<file path="src/rtl/i2c_wr_master.sv">
// i2c_wr_master: write-only I2C master that sends one 3-byte frame per request.
// A frame is START, 3 x (8 data bits + ACK), then STOP. Each bit slot is four
// quarters of DIV clk cycles. SCL is low in q0/q1 and high in q2/q3. SDA
// changes at q0 entry.
//
// Parameters:
//   DIV      clk cycles per SCL quarter-period (2..1023)
// Ports:
//   clk      system clock, rising edge
//   reset_n  asynchronous active-low reset
//   start    one-cycle request, accepted only in IDLE (and not on the done cycle)
//   data     frame: [23:16] address+R/W, [15:8] byte 1, [7:0] byte 2, MSB first
//   busy     high from the cycle after an accepted start until done
//   done     one-cycle pulse at frame end
//   ack_err  sticky NACK flag for the current frame
//   i2c_sclk SCL, push-pull, idle high
//   sda      open-drain SDA control (1 = release, 0 = drive low)
//   sda_in   sampled SDA bus level
//
// Build option:
//   I2C_NACK_ABORT_EN  when defined, a NACK ends the data phase after that ACK
//                      slot and the frame goes straight to STOP.
module i2c_wr_master #(
  parameter int unsigned DIV = 125
) (
  input  logic        clk,
  input  logic        reset_n,
  input  logic        start,
  input  logic [23:0] data,
  output logic        busy,
  output logic        done,
  output logic        ack_err,
  output logic        i2c_sclk,
  output logic        sda,
  input  logic        sda_in
);

  localparam logic [1:0] S_IDLE  = 2'd0;
  localparam logic [1:0] S_START = 2'd1;
  localparam logic [1:0] S_BITS  = 2'd2;
  localparam logic [1:0] S_STOP  = 2'd3;

  localparam logic [9:0] CNT_LAST = 10'(DIV - 1);

  logic [1:0]  state,    state_n;
  logic [9:0]  qcnt,     qcnt_n;
  logic [1:0]  quarter,  quarter_n;
  logic [3:0]  bit_pos,  bit_pos_n;
  logic [1:0]  byte_idx, byte_idx_n;
  logic [23:0] shreg,    shreg_n;
  logic        ack_n;
  logic        done_n;
  logic        sclk_n;
  logic        sda_n;
  logic        tick;
  logic        slot_end;
  logic        abort_now;

  assign tick     = (qcnt == CNT_LAST);
  assign slot_end = tick && (quarter == 2'd3);

`ifdef I2C_NACK_ABORT_EN
  // ack_err is cleared on start and sampled in q2, so at the end of an ACK
  // slot it is only set if this frame has just seen its first NACK.
  assign abort_now = ack_err;
`else
  assign abort_now = 1'b0;
`endif

  always_comb begin
    state_n    = state;
    qcnt_n     = qcnt;
    quarter_n  = quarter;
    bit_pos_n  = bit_pos;
    byte_idx_n = byte_idx;
    shreg_n    = shreg;
    ack_n      = ack_err;
    done_n     = 1'b0;

    if (state != S_IDLE) begin
      if (tick) begin
        qcnt_n    = '0;
        quarter_n = quarter + 2'd1;
      end else begin
        qcnt_n = qcnt + 10'd1;
      end
    end

    case (state)
      S_IDLE: begin
        // A start coinciding with the done pulse is deliberately dropped.
        if (start && !done) begin
          state_n    = S_START;
          qcnt_n     = '0;
          quarter_n  = '0;
          bit_pos_n  = '0;
          byte_idx_n = '0;
          shreg_n    = data;
          ack_n      = 1'b0;
        end
      end
      S_START: begin
        if (slot_end) state_n = S_BITS;
      end
      S_BITS: begin
        if (bit_pos == 4'd8 && quarter == 2'd2 && tick && sda_in) ack_n = 1'b1;
        if (slot_end) begin
          if (bit_pos == 4'd8) begin
            if (byte_idx == 2'd2 || abort_now) begin
              state_n = S_STOP;
            end else begin
              byte_idx_n = byte_idx + 2'd1;
              bit_pos_n  = '0;
            end
          end else begin
            bit_pos_n = bit_pos + 4'd1;
            shreg_n   = {shreg[22:0], 1'b0};
          end
        end
      end
      default: begin
        if (slot_end) begin
          state_n = S_IDLE;
          done_n  = 1'b1;
        end
      end
    endcase
  end

  // Bus levels are decoded from the next-state values and registered, so
  // SCL/SDA come straight from flops and line up with the slot boundaries.
  always_comb begin
    sclk_n = 1'b1;
    sda_n  = 1'b1;
    case (state_n)
      S_START: begin
        sclk_n = (quarter_n != 2'd3);
        sda_n  = (quarter_n < 2'd2);
      end
      S_BITS: begin
        sclk_n = quarter_n[1];
        sda_n  = (bit_pos_n == 4'd8) ? 1'b1 : shreg_n[23];
      end
      S_STOP: begin
        sclk_n = (quarter_n != 2'd0);
        sda_n  = quarter_n[1];
      end
      default: begin
        sclk_n = 1'b1;
        sda_n  = 1'b1;
      end
    endcase
  end

  always_ff @(posedge clk or negedge reset_n) begin
    if (!reset_n) begin
      state    <= S_IDLE;
      qcnt     <= '0;
      quarter  <= '0;
      bit_pos  <= '0;
      byte_idx <= '0;
      shreg    <= '0;
      ack_err  <= 1'b0;
      done     <= 1'b0;
      i2c_sclk <= 1'b1;
      sda      <= 1'b1;
    end else begin
      state    <= state_n;
      qcnt     <= qcnt_n;
      quarter  <= quarter_n;
      bit_pos  <= bit_pos_n;
      byte_idx <= byte_idx_n;
      shreg    <= shreg_n;
      ack_err  <= ack_n;
      done     <= done_n;
      i2c_sclk <= sclk_n;
      sda      <= sda_n;
    end
  end

  assign busy = (state != S_IDLE);

endmodule

</file>
<file path="config.mk">
export PLATFORM = asap7
export DESIGN_NAME = i2c_wr_master
export DESIGN_NICKNAME = d
export VERILOG_FILES = /design/src/rtl/i2c_wr_master.sv
export SDC_FILE = /design/constraint.sdc
export NUM_CORES = 1
export LEC_CHECK = 0
export ABC_CLOCK_PERIOD_IN_PS = 383
export BUFFER_PORTS_ARGS = -buffer_cell BUFx2_ASAP7_75t_R
export CORE_MARGIN = 1
export CORE_UTILIZATION = 55
export CORNER = TC
export DETAILED_ROUTE_END_ITERATION = 12
export PLACE_DENSITY_LB_ADDON = 0.05
export SLEW_MARGIN = 20
export SYNTH_ARGS = -nofsm -noshare
export SYNTH_HDL_FRONTEND = slang
export SYNTH_SLANG_ARGS = --single-unit
</file>
<file path="constraint.sdc">
# times in ps, capacitances in fF
create_clock -name clk -period 383 [get_ports clk]
set_input_delay 19.15 -clock clk [delete_from_list [all_inputs] [get_ports clk]]
set_output_delay 19.15 -clock clk [all_outputs]
set_load 2 [all_outputs]
</file>
==> metrics.cfg <==
[yosys]
synth_ff_type=DFFASRHQNx1
synth_top_area_frac=0.472
yosys.area.top_type=DFFASRHQNx1
syn_inst=272
yosys.area_share.simple=0.218
yosysMostFrequentCell=INVx1
synth_fa_ha_area_frac=0
synth_seq_area_share=0.472
syn_area_sq_um=38.5
async_flop_share=1.00
synth-compound-area-share=0.217
synth_comb_area_leader=simple AND/OR/NAND/NOR gates
syn_avg_cell_area_sq_um=0.142
postSynthRegisterBits=48
synth_cell_types=32
synth_common_cells=50 x INVx1, 48 x DFFASRHQNx1, 31 x NOR2x1
synth_area_leaders=DFFASRHQNx1 47%, AO221x1 8.7%, NOR2x1 7.0%, INVx1 5.7%, AO21x1 3.4%
yosys_warnings=1
synth_xor_area_frac=0.00833

[die]
start_util=0.572
rows=30
coreArea_sq_um=67.4
die_area_sq_um=107
die_x_um=10.4
dieHeight_um=10.4
num_io_pins=33

[critical_path]
cp_max_fo=22
cp.arrival_ps=417
crit_required_ps=439
worst_path_most_repeated_cell=OR4x1
r2r_start=qcnt[3]$_DFF_PN0_
cp-start-kind=flip-flop
crit_slowest_cell=DFFASRHQNx1
max_stage_delay_ps=81
critical_path.cell_chain=OR4x1 > BUFx3 > OR4x1 > NOR3x1 > OR2x2 > NOR2x1 > AO221x1
path_buf_inv=1
worstSetupPathType=reg -> reg
end_kind=flip-flop
crit_family=simple AND/OR/NAND/NOR gates
crit_path_start=qcnt[3]$_DFF_PN0_

[drt]
final_antenna_net_count=0
first_pass_iters=4
dr_total_vias=3015
wire_per_inst_um=1.60
drc_errors=0
routed_via_density=6.46
drt_iter0_markers=60
wl_um=746

[min_path]
min_from=start
hold_path_class=in -> reg

[power]
power_uw=200
comb_power_share=0.102
pwr_density_cell_nw_per_um2=4100
seq_power_share=0.548
clockPowerShare=0.350
ir_drop_v=0.00164
p_sw_uw=62.0
power.leakage_nw=38.9
sw_frac_of_total=0.309
intPower_uw=138

[grt]
grt_pass1_vias=2747
grt_overflow=0
grt_max_degree=29
grt_pass1_wl_mm=1.23
grtUsageTotal=0.0872

[sta]
fin_hold_ws_ps=5.31
drv_slew=0
post-route-period-util=0.942
max_freq_mhz=2770
worst_slew_pin_slew_ps=126
maxSlewHeadroom=0.605
layout_min_cycle_time_ps=361
rsz0062_at_grt=no
skew_ps=6.41
timing.setup.tns_ps=0
setup_violations=0
timing.final.ws_setup_ps=22.4
finalHoldViolations=0

[layout]
postLayoutCellArea_sq_um=48.8
antenna_cells=0
fin_util=0.725
fill_cells=364
area_growth_pct=26.8
drive_above_1_share=0.314
fin_nets=434
final_cells=467

[placement]
globalplace.congestion=0.537
dp_cells=408
port_buffers=32
dpl_cell_area_sq_um=44.5
pre_cts_slack_ps=34.8
hpwl_um=521

[clocking]
cts.htree.levels=2
root_buffer=BUFx2
clockBufferDepth=2
cts_tree=done
clk_transition_reported_paths_ps=48
cts_sinks=48
insertion_delay_ps=59
cts_buffers=5

[job]
maxCapViolCount=0

[outcome]
status=completed

## power by group through the flow
stage	clock network (mW)	logic [mW]	registers [mW]
2_1_floorplan	0	0.00363	0.114
3_3_place_gp	0	0.0116	0.114
4_1_cts	0.0705	0.0202	0.110
5_1_grt	0.0748	0.0218	0.110
6_report	0.0701	0.0205	0.110
3_5_place_dp	0	0.0116	0.114
## worst register-to-register path: stages, from the launching register on
cell	delay [ps]
DFFASRHQNx1	81
OR4x1	46
BUFx3	24
OR4x1	50
NOR3x1	20
OR2x2	71
NOR2x1	31
AO221x1	35
## final cells by class
class / instances / area [sq um] / area share
well taps: 60 / 1.75 / 0.0358
multi-input cells: 160 / 17.1 / 0.349
clock inverters: 3 / 0.277 / 0.00567
flip-flops and latches: 48 / 18.2 / 0.373
repair buffers: 92 / 6.84 / 0.140
clock buffers: 5 / 0.365 / 0.00746
inverters: 51 / 2.25 / 0.0460
tie cells: 48 / 2.10 / 0.0430
## kinds of logic after synthesis
group / after synthesis
simple gates: 90
compound gates: 68
buf+inv: 63
flops: 48
xor+xnor: 2
other cells: 1
## layout by cell type, fill, tap and decap left out, types with 4 or more instances in the layout
cell,n
TIEHIx1,48
OA21x2,12
NOR2x1,31
AO221x1,23
INVx1,50
AND2x2,4
OAI21x1,10
NAND2x1,8
OR4x1,9
BUFx2,88
AND3x1,9
OR2x2,6
AO21x1,15
BUFx3,9
DFFASRHQNx1,48
OR3x1,13
## final timing paths
| kind | slack (ps) | to | depth (start not counted) |
|---|---|---|---|
| worst max register to register | 22 | shreg[20]$_DFFE_PN0P_ | 7 |
| worst min-delay path | 5 | qcnt[0]$_DFF_PN0_ | 4 |
| worst max-delay path | 22 | shreg[20]$_DFFE_PN0P_ | 7 |
| min in group asynchronous | 13 | qcnt[2]$_DFF_PN0_ | 4 |
| max in group asynchronous | 313 | i2c_sclk$_DFF_PN1_ | 4 |
| worst min register to register | 56 | ack_err$_DFFE_PN0P_ | 1 |
## flip-flops by register name, indices dropped and copies added (netlist names)
signal / flops
bit_pos: 4
done: 1
state: 2
qcnt: 10
quarter: 2
ack_err: 1
i2c_sclk: 1
sda: 1
byte_idx: 2
shreg: 24
## repair_timing
| item | 4_1_cts | 5_1_grt |
|---|---|---|
| endpoints found under the hold margin | 45 | 0 |
| hold buffers | 51 | 0 |
| setup buffers | 0 | 0 |
| resized for setup | 0 | 0 |
## metal layers
metal  wire length (um)  up-vias  track usage
M1                    -     1153            -
M2                  283     1648        0.206
M3                  372      188        0.171
M4                   62       26       0.0227
M5                   28        0       0.0267
M6                    0        0            0
M7                    0        -            0
(Power assumes the default switching activity.)
